`config.mk`:
```
export PLATFORM = ihp-sg13g2
export DESIGN_NAME = vga_rect_fill
export DESIGN_NICKNAME = d
export VERILOG_FILES = /design/src/rtl/vga_rect_fill.sv
export SDC_FILE = /design/constraint.sdc
export NUM_CORES = 1
export LEC_CHECK = 0
export ABC_CLOCK_PERIOD_IN_PS = 5300
export BUFFER_PORTS_ARGS = -buffer_cell sg13g2_buf_2
export CORE_UTILIZATION = 45
export DETAILED_ROUTE_END_ITERATION = 8
export GPL_ROUTABILITY_DRIVEN = 0
export PLACE_DENSITY = 0.68
export SETUP_SLACK_MARGIN = 0.5
export SYNTH_ARGS = -nofsm -noshare
export SYNTH_HDL_FRONTEND = slang
export SYNTH_SLANG_ARGS = --single-unit
```
`constraint.sdc`:
```
create_clock -name clk_i -period 5.3 [get_ports clk_i]
set_clock_uncertainty 0.15 [all_clocks]
set_input_delay 1.59 -clock clk_i [delete_from_list [all_inputs] [get_ports clk_i]]
set_output_delay 1.59 -clock clk_i [all_outputs]
set_load 0.02 [all_outputs]
```
`src/rtl/vga_rect_fill.sv`:
```
// Rectangle-fill drawing engine: takes one fill command per handshake and
// streams frame-buffer pixel writes in raster order, with write backpressure.
module vga_rect_fill #(
  parameter int unsigned H_RES   = 1280,
  parameter int unsigned V_RES   = 1024,
  parameter int unsigned COORD_W = 11,
  parameter int unsigned COLOR_W = 2
) (
  input  logic               clk_i,
  input  logic               rst_i,
  input  logic               cmd_valid_i,
  output logic               cmd_ready_o,
  input  logic [COORD_W-1:0] cmd_x0_i,
  input  logic [COORD_W-1:0] cmd_y0_i,
  input  logic [COORD_W-1:0] cmd_x1_i,
  input  logic [COORD_W-1:0] cmd_y1_i,
  input  logic [COLOR_W-1:0] cmd_color_i,
  input  logic               cmd_clear_i,
  input  logic               abort_i,
  input  logic               wr_ready_i,
  output logic               we_o,
  output logic [COORD_W-1:0] addr_x_o,
  output logic [COORD_W-1:0] addr_y_o,
  output logic [COLOR_W-1:0] color_o,
  output logic               busy_o,
  output logic               done_o
);

  localparam logic [COORD_W-1:0] X_LAST = COORD_W'(H_RES - 1);
  localparam logic [COORD_W-1:0] Y_LAST = COORD_W'(V_RES - 1);

  typedef enum logic [1:0] {S_IDLE, S_SETUP, S_FILL, S_DONE} state_t;

  state_t               state_q, state_d;
  logic [COORD_W-1:0]   x0_q, x0_d, y0_q, y0_d, x1_q, x1_d, y1_q, y1_d;
  logic                 clear_q, clear_d;
  logic [COORD_W-1:0]   xmin_q, xmin_d, xmax_q, xmax_d;
  logic [COORD_W-1:0]   ymin_q, ymin_d, ymax_q, ymax_d;
  logic [COORD_W-1:0]   cur_x_q, cur_x_d, cur_y_q, cur_y_d;
  logic [COLOR_W-1:0]   color_q, color_d;
  logic                 we_q, we_d;
  logic                 done_q, done_d;

  logic [COORD_W-1:0]   xa, xb, ya, yb;
  logic [COORD_W-1:0]   xlo, xhi, ylo, yhi;

  always_comb begin
    // Clamping before min/max is equivalent to clamping after, since both are monotonic.
    xa  = (x0_q > X_LAST) ? X_LAST : x0_q;
    xb  = (x1_q > X_LAST) ? X_LAST : x1_q;
    ya  = (y0_q > Y_LAST) ? Y_LAST : y0_q;
    yb  = (y1_q > Y_LAST) ? Y_LAST : y1_q;
    xlo = (xa < xb) ? xa : xb;
    xhi = (xa < xb) ? xb : xa;
    ylo = (ya < yb) ? ya : yb;
    yhi = (ya < yb) ? yb : ya;
    if (clear_q) begin
      xlo = '0;
      xhi = X_LAST;
      ylo = '0;
      yhi = Y_LAST;
    end

    state_d = state_q;
    x0_d    = x0_q;
    y0_d    = y0_q;
    x1_d    = x1_q;
    y1_d    = y1_q;
    clear_d = clear_q;
    xmin_d  = xmin_q;
    xmax_d  = xmax_q;
    ymin_d  = ymin_q;
    ymax_d  = ymax_q;
    cur_x_d = cur_x_q;
    cur_y_d = cur_y_q;
    color_d = color_q;
    we_d    = we_q;
    done_d  = 1'b0;

    case (state_q)
      S_IDLE: begin
        we_d = 1'b0;
        if (cmd_valid_i) begin
          x0_d    = cmd_x0_i;
          y0_d    = cmd_y0_i;
          x1_d    = cmd_x1_i;
          y1_d    = cmd_y1_i;
          color_d = cmd_color_i;
          clear_d = cmd_clear_i;
          state_d = S_SETUP;
        end
      end
      S_SETUP: begin
        xmin_d  = xlo;
        xmax_d  = xhi;
        ymin_d  = ylo;
        ymax_d  = yhi;
        cur_x_d = xlo;
        cur_y_d = ylo;
        we_d    = 1'b1;
        state_d = S_FILL;
      end
      S_FILL: begin
        if (abort_i) begin
          we_d    = 1'b0;
          state_d = S_IDLE;
        end else if (wr_ready_i) begin
          if (cur_x_q == xmax_q) begin
            if (cur_y_q == ymax_q) begin
              we_d    = 1'b0;
              done_d  = 1'b1;
              state_d = S_DONE;
            end else begin
              cur_x_d = xmin_q;
              cur_y_d = cur_y_q + COORD_W'(1);
            end
          end else begin
            cur_x_d = cur_x_q + COORD_W'(1);
          end
        end
      end
      S_DONE: begin
        we_d    = 1'b0;
        state_d = S_IDLE;
      end
      default: state_d = S_IDLE;
    endcase
  end

  always_ff @(posedge clk_i) begin
    if (rst_i) begin
      state_q <= S_IDLE;
      x0_q    <= '0;
      y0_q    <= '0;
      x1_q    <= '0;
      y1_q    <= '0;
      clear_q <= 1'b0;
      xmin_q  <= '0;
      xmax_q  <= '0;
      ymin_q  <= '0;
      ymax_q  <= '0;
      cur_x_q <= '0;
      cur_y_q <= '0;
      color_q <= '0;
      we_q    <= 1'b0;
      done_q  <= 1'b0;
    end else begin
      state_q <= state_d;
      x0_q    <= x0_d;
      y0_q    <= y0_d;
      x1_q    <= x1_d;
      y1_q    <= y1_d;
      clear_q <= clear_d;
      xmin_q  <= xmin_d;
      xmax_q  <= xmax_d;
      ymin_q  <= ymin_d;
      ymax_q  <= ymax_d;
      cur_x_q <= cur_x_d;
      cur_y_q <= cur_y_d;
      color_q <= color_d;
      we_q    <= we_d;
      done_q  <= done_d;
    end
  end

  assign cmd_ready_o = (state_q == S_IDLE);
  assign busy_o      = (state_q != S_IDLE);
  assign we_o        = we_q;
  assign addr_x_o    = cur_x_q;
  assign addr_y_o    = cur_y_q;
  assign color_o     = color_q;
  assign done_o      = done_q;

endmodule

```
==> flow_summary.toml, run 1 <==
[timing]
fin_ws_ns = 2.387
min_period_ns = 2.913
fmax_mhz = 343.3
rsz0062_at_grt = "false"
relSlewSlack_pct = 81.10
hold_viol_final = 0
drv_fanout = 1
post-route-period-util_pct = 54.96
drv_slew = 0
fin_tns_setup_ns = 0
worstMarginPinSlew_ns = 0.4739
setup_violations = 0

[run]
drv_cap = 0

[cts]
clkLatencyLatePin_ns = 0.30
hold_buffers = 0
postCtsSetupBuffers = 0
cts_max_level = 4
clk_pin_slew_ns = 0.03
cts-root-buf = "buf_8"
cts_tree = "built"
numClockSinks = 105
post_cts_resize_count = 0
cts_made_buffers = 17
clk_path_buf_depth = 2

[critical_path]
r2r_end = "addr_x_o[1]"
r2r_cells = 9
critical_path_class = "input pin to flop"
crit_path_end = "addr_y_o[5]"
required_ns = 5.34
cp-startpoint = "abort_i"
critPathArrivalTime_ns = 2.95
ff2ff_setup_slack_ns = 2.79
r2r-start = "x1_q[8]"
critPathLaunchType = "input pin"
path_max_fanout = 8
crit_path_end_kind = "flop"

[yosys]
yosysTopAreaCell = "dfrbpq_1"
synth_cells = 810
netlist.area_leader.share_pct = 43.31
syn_area_sq_mm = 0.01188
synth_ff_type = "dfrbpq_1"
ys_top_cells_by_area = "dfrbpq_1, nand2_1, a21oi_1"
ys_ff_latch = 105
synth.avg_cell_area_sq_um = 14.66
yosysSeqAreaShare_pct = 43.31
synth_warnings = 1
ys_types = 34

[grt]
use_metal3_pct = 14.68
grt-ovfl-total = 0
antenna_found_initial = 0
grt_pass1_vias = 6247
use_metal2_pct = 18.88
gr-max-usage-layer = "Metal2"
grtUsagemetal4_pct = 0.06821
grt_max_degree = 17
grt.total_usage_pct = 8.315
grt_first_pass_wirelength_um = 37790

[placed_design]
pre_cts_slack_ns = 2.105
placed_cells_incl_taps = 986
place.port_buffers = 79
placed_area_sq_mm = 0.01313
dp_hpwl_um = 18970

[drt]
dr.pass1.iters = 4
vias = 5805
drt_iter0_drc = 245
wirelength_um = 23450
remaining_drc_errors = 0
ant_nets = 0
wire_per_inst_um = 23.21
viasPerCell = 5.748

[floorplan]
taps = 0
die_h_um = 197.5
start_util_pct = 46.25
design.die.area_sq_mm = 0.03899
io_pins = 80
die_w_um = 197.5
rows = 42
core_area_sq_mm = 0.02568

[layout]
final_net_count = 1057
area.growth.synth_to_final_pct = 17.19
num_antenna_cells = 0
drive_above_1_share_pct = 10.00
finalNonFillerCells = 1010
finalInstanceArea_sq_mm = 0.01392

[power_and_ir_drop]
ir_worst_vdd_uv = 5443
powerDensity_mw_per_mm2 = 157.5
power_w = 0.002192
p_leak_nw = 795.0

[run_status]
run_status = "finished with violations"
violations = "max-fanout violations"

[worst_hold_path]
hp-class = "flop to flop"
worst min-delay path by stage:
stage / endpoint / from / slack [ns] / cells past startpoint
6_report: xmin_q[3] / xmin_q[3] / 0.14 / 2
5_1_grt: xmin_q[0] / xmin_q[0] / 0.15 / 2
3_3_place_gp: xmin_q[7] / xmin_q[7] / 0.12 / 2
3_5_place_dp: xmin_q[6] / xmin_q[6] / 0.13 / 2
4_1_cts: xmin_q[6] / xmin_q[6] / 0.14 / 2
2_1_floorplan: xmin_q[0] / xmin_q[0] / 0.11 / 2
cell type report:
class	count	area, sq um
timing repair buffer	135	1123
multi-input combinational	613	5949
clock buffer	17	749.3
sequential	105	5144
clock inverter	7	38.10
fill	1488	11760
tie	105	762.0
inverter	28	152.4
cell families after synthesis:
logic type	share of synthesized area, %
buffers and inverters	6.539
AOI/OAI and AO/OA	17.03
xor gates and xnor gates	3.178
other	0.06111
muxes	5.042
and+or+nand+nor	24.84
DFF	43.31
where the power goes:
group,switching [W],total (W),internal [W]
logic,0.000189,0.000335,0.000145
registers,0.0000352,0.00117,0.00114
clock network,0.000230,0.000687,0.000456
total,0.000454,0.00219,0.00174
sequential cells by signal (all words and copies together) (netlist names):
register and cells:
ymax_q 10, xmax_q 11, xmin_q 11, addr_y_o 11, state_q 2, done_o 1
addr_x_o 11, y1_q 11, we_o 1, clear_q 1, y0_q 11, x0_q 11
color_o 2, x1_q 11
worst max-delay path: stages:
cell	delay, ns
buf_2	0.06
nand3b_1	0.22
and2_1	0.14
a221oi_1	0.26
buf_1	0.22
buf_1	0.18
o21ai_1	0.07
and3_1	0.09
a21o_1	0.10
layer usage:
layer   part of all wire [%]  wire, um
Metal5                 0.051        12
Metal4                   1.9       439
Metal3                    49     11580
Metal2                    49     11410
synth_stat cells, types with 18 or more instances:
cell type  count
buf_1         41
mux2_1        33
a21oi_1       94
o21ai_1       69
nand2b_1      31
nor2_1        70
nor3_1        21
inv_1         28
nand2_1      131
xor2_1        23
a22oi_1       18
dfrbpq_1     105
placed cells by master (no fill, tap or decap), drive strengths merged, types with 5 or more instances in the layout:
master / n
buf: 152
nand2: 131
dfrbpq: 105
tiehi: 105
a21oi: 95
nor2: 70
o21ai: 69
inv: 35
mux2: 33
nand2b: 31
xor2: 23
nor3: 21
a22oi: 18
nor2b: 17
a21o: 16
nand3: 14
and2: 13
nor4: 12
a221oi: 9
nand4: 8
or3: 8
and3: 6
or2: 6
and4: 5
stage by stage:
| step | hold slack, ns | util (%) |
|---|---|---|
| after floorplan | 0.1124 | - |
| after global placement | 0.1226 | 51.13 |
| after detailed placement | 0.1285 | 51.13 |
| after CTS | 0.1370 | 54.20 |
| after global routing | 0.1523 | 54.20 |
| final | 0.1362 | 54.20 |
Note: power is estimated with default switching activity, not from simulation.
==> inputs of run 2 (changes only) <==
--- a/config.mk
+++ b/config.mk
@@ -5,7 +5,7 @@
 export SDC_FILE = /design/constraint.sdc
 export NUM_CORES = 1
 export LEC_CHECK = 0
-export ABC_CLOCK_PERIOD_IN_PS = 5300
+export ABC_CLOCK_PERIOD_IN_PS = 2800
 export BUFFER_PORTS_ARGS = -buffer_cell sg13g2_buf_2
 export CORE_UTILIZATION = 45
 export DETAILED_ROUTE_END_ITERATION = 8
==> constraint.sdc (replaced) <==
create_clock -name clk_i -period 2.8 [get_ports clk_i]
set_clock_uncertainty 0.15 [all_clocks]
set_input_delay 0.84 -clock clk_i [delete_from_list [all_inputs] [get_ports clk_i]]
set_output_delay 0.84 -clock clk_i [all_outputs]
set_load 0.02 [all_outputs]
==> flow_summary.toml, run 2 (synthesis gave the netlist of run 1 again) <==
[run_status]
run_status = "finished with violations"
violations = "max-fanout violations"

[drt]
remaining_drc_errors = 0
vias = 5878
drt_iter0_drc = 270
dr.pass1.iters = 4
viasPerCell = 5.768
dr_wl_metal3_um = 11500
wire_per_inst_um = 22.93
metal2Wirelength_um = 11430
ant_nets = 0
wl_metal4_um = 432
wirelength_um = 23360

[timing]
drv_slew = 0
post-route-period-util_pct = 75.24
fin_tns_setup_ns = 0
rsz0062_at_grt = "false"
setup_violations = 0
whs_ns = 0.1349
relSlewSlack_pct = 80.66
drv_fanout = 1
min_period_ns = 2.107
fmax_mhz = 474.7
hold_viol_final = 0
worstMarginPinSlew_ns = 0.4849

[placed_design]
dp_hpwl_um = 18650
place.port_buffers = 79
placed_area_sq_mm = 0.01317

[floorplan]
die_h_um = 197.5
io_pins = 80
start_util_pct = 46.25
design.die.area_sq_mm = 0.03899
rows = 42
taps = 0
core_area_sq_mm = 0.02568
die_w_um = 197.5

[cts]
clk_path_buf_depth = 2
clkLatencyLatePin_ns = 0.30
clk_pin_slew_ns = 0.03
cts-root-buf = "buf_8"
hold_buffers = 0
numClockSinks = 105
cts_made_buffers = 17
cts_tree = "built"
cts_max_level = 4

[layout]
final_common_cell = "nand2_1"
num_antenna_cells = 0
finalInstanceArea_sq_mm = 0.01399
drive_above_1_share_pct = 10.11
mostFrequentLayoutCells = "nand2_1, dfrbpq_1, tiehi"
area.growth.synth_to_final_pct = 17.77
final_net_count = 1066
fillers = 1508

[power_and_ir_drop]
internal-power_w = 0.003291
net-switching-power_w = 0.0008564
pwr-share-comb_pct = 15.4
swShare_pct = 20.65
powerDensity_mw_per_mm2 = 296.5
seqPwrFrac_pct = 53.4
clkPwrFrac_pct = 31.2
ir_worst_vdd_uv = 13570
p_leak_nw = 786.6

[grt]
grt_pass1_vias = 6058
grt-ovfl-total = 0
antenna_found_initial = 0
grt.total_usage_pct = 8.108
grt_max_degree = 17
grt_first_pass_wirelength_um = 37140

[worst_hold_path]
hp-class = "flop to flop"

[critical_path]
path_max_fanout = 8
critical_path_class = "flop to flop"
required_ns = 2.83
critPathLaunchType = "flop"
crit_path_end_kind = "flop"
critPathArrivalTime_ns = 2.14

[run]
drv_cap = 0
==> run 2: path summary, 6_finish.rpt <==
path,from,to,slack (ns),cells past startpoint
max,x1_q[8],xmin_q[0],0.69,11
min,xmin_q[3],xmin_q[3],0.13,2
max reg2reg,x1_q[8],xmin_q[0],0.69,11
min reg2reg,xmin_q[3],xmin_q[3],0.13,2
==> run 2: final cells by class <==
cell class / count / area [sq um] / share of cell area [%]
flip-flops and latches: 105 / 5144 / 36.78
repair buffers: 144 / 1192 / 8.523
multi-input cells: 613 / 5949 / 42.53
clock buffers: 17 / 749.3 / 5.357
inverters: 28 / 152.4 / 1.090
clock inverters: 7 / 38.10 / 0.2724
tie cells: 105 / 762.0 / 5.448
==> run 2: power groups by stage <==
stage	Sequential, W	Clock (W)	Combinational [W]
CTS	0.00222	0.00132	0.000633
detailed placement	0.00223	0	0.000628
global route	0.00222	0.00137	0.000709
global placement	0.00223	0	0.000621
finish	0.00222	0.00130	0.000637
floorplan	0.00221	0	0.000526
==> run 2: critical path: stages (launching register included) <==
cell      delay [ns]
dfrbpq_1        0.22
o21ai_1         0.11
buf_2           0.14
a21oi_1         0.05
or4_1           0.22
a21o_1          0.12
a221oi_1        0.25
buf_2           0.19
buf_1           0.12
buf_1           0.16
mux2_1          0.19
o21ai_1         0.07
==> run 2: per-layer routing <==
layer	vias to the layer above	part of all wire, %	global-route usage, %
Metal4	0	1.8	0
Metal5	-	0	0
Metal3	100	49	14.32
Metal1	3160	-	-
Metal2	2618	49	18.47
==> run 2: stage by stage <==
stage / total power [W] / setup slack [ns] / instances / utilization, %
after floorplan: 0.002738 / 0.8877 / 914 / -
after global placement: 0.002854 / 0.4851 / 992 / 51.30
after detailed placement: 0.002862 / 0.4499 / 992 / 51.30
after CTS: 0.004170 / 0.6596 / 1019 / 54.46
after global routing: 0.004306 / 0.5219 / 1019 / 54.47
final: 0.004148 / 0.6934 / 1019 / 54.47
==> run 2: timing repair <==
| action | CTS | global route |
|---|---|---|
| pin swaps | 1 | 0 |
| hold endpoints to repair | 0 | 0 |
| setup buffers | 3 | 0 |
| setup endpoints to repair | 3 | 3 |
| gates resized for setup | 0 | 1 |
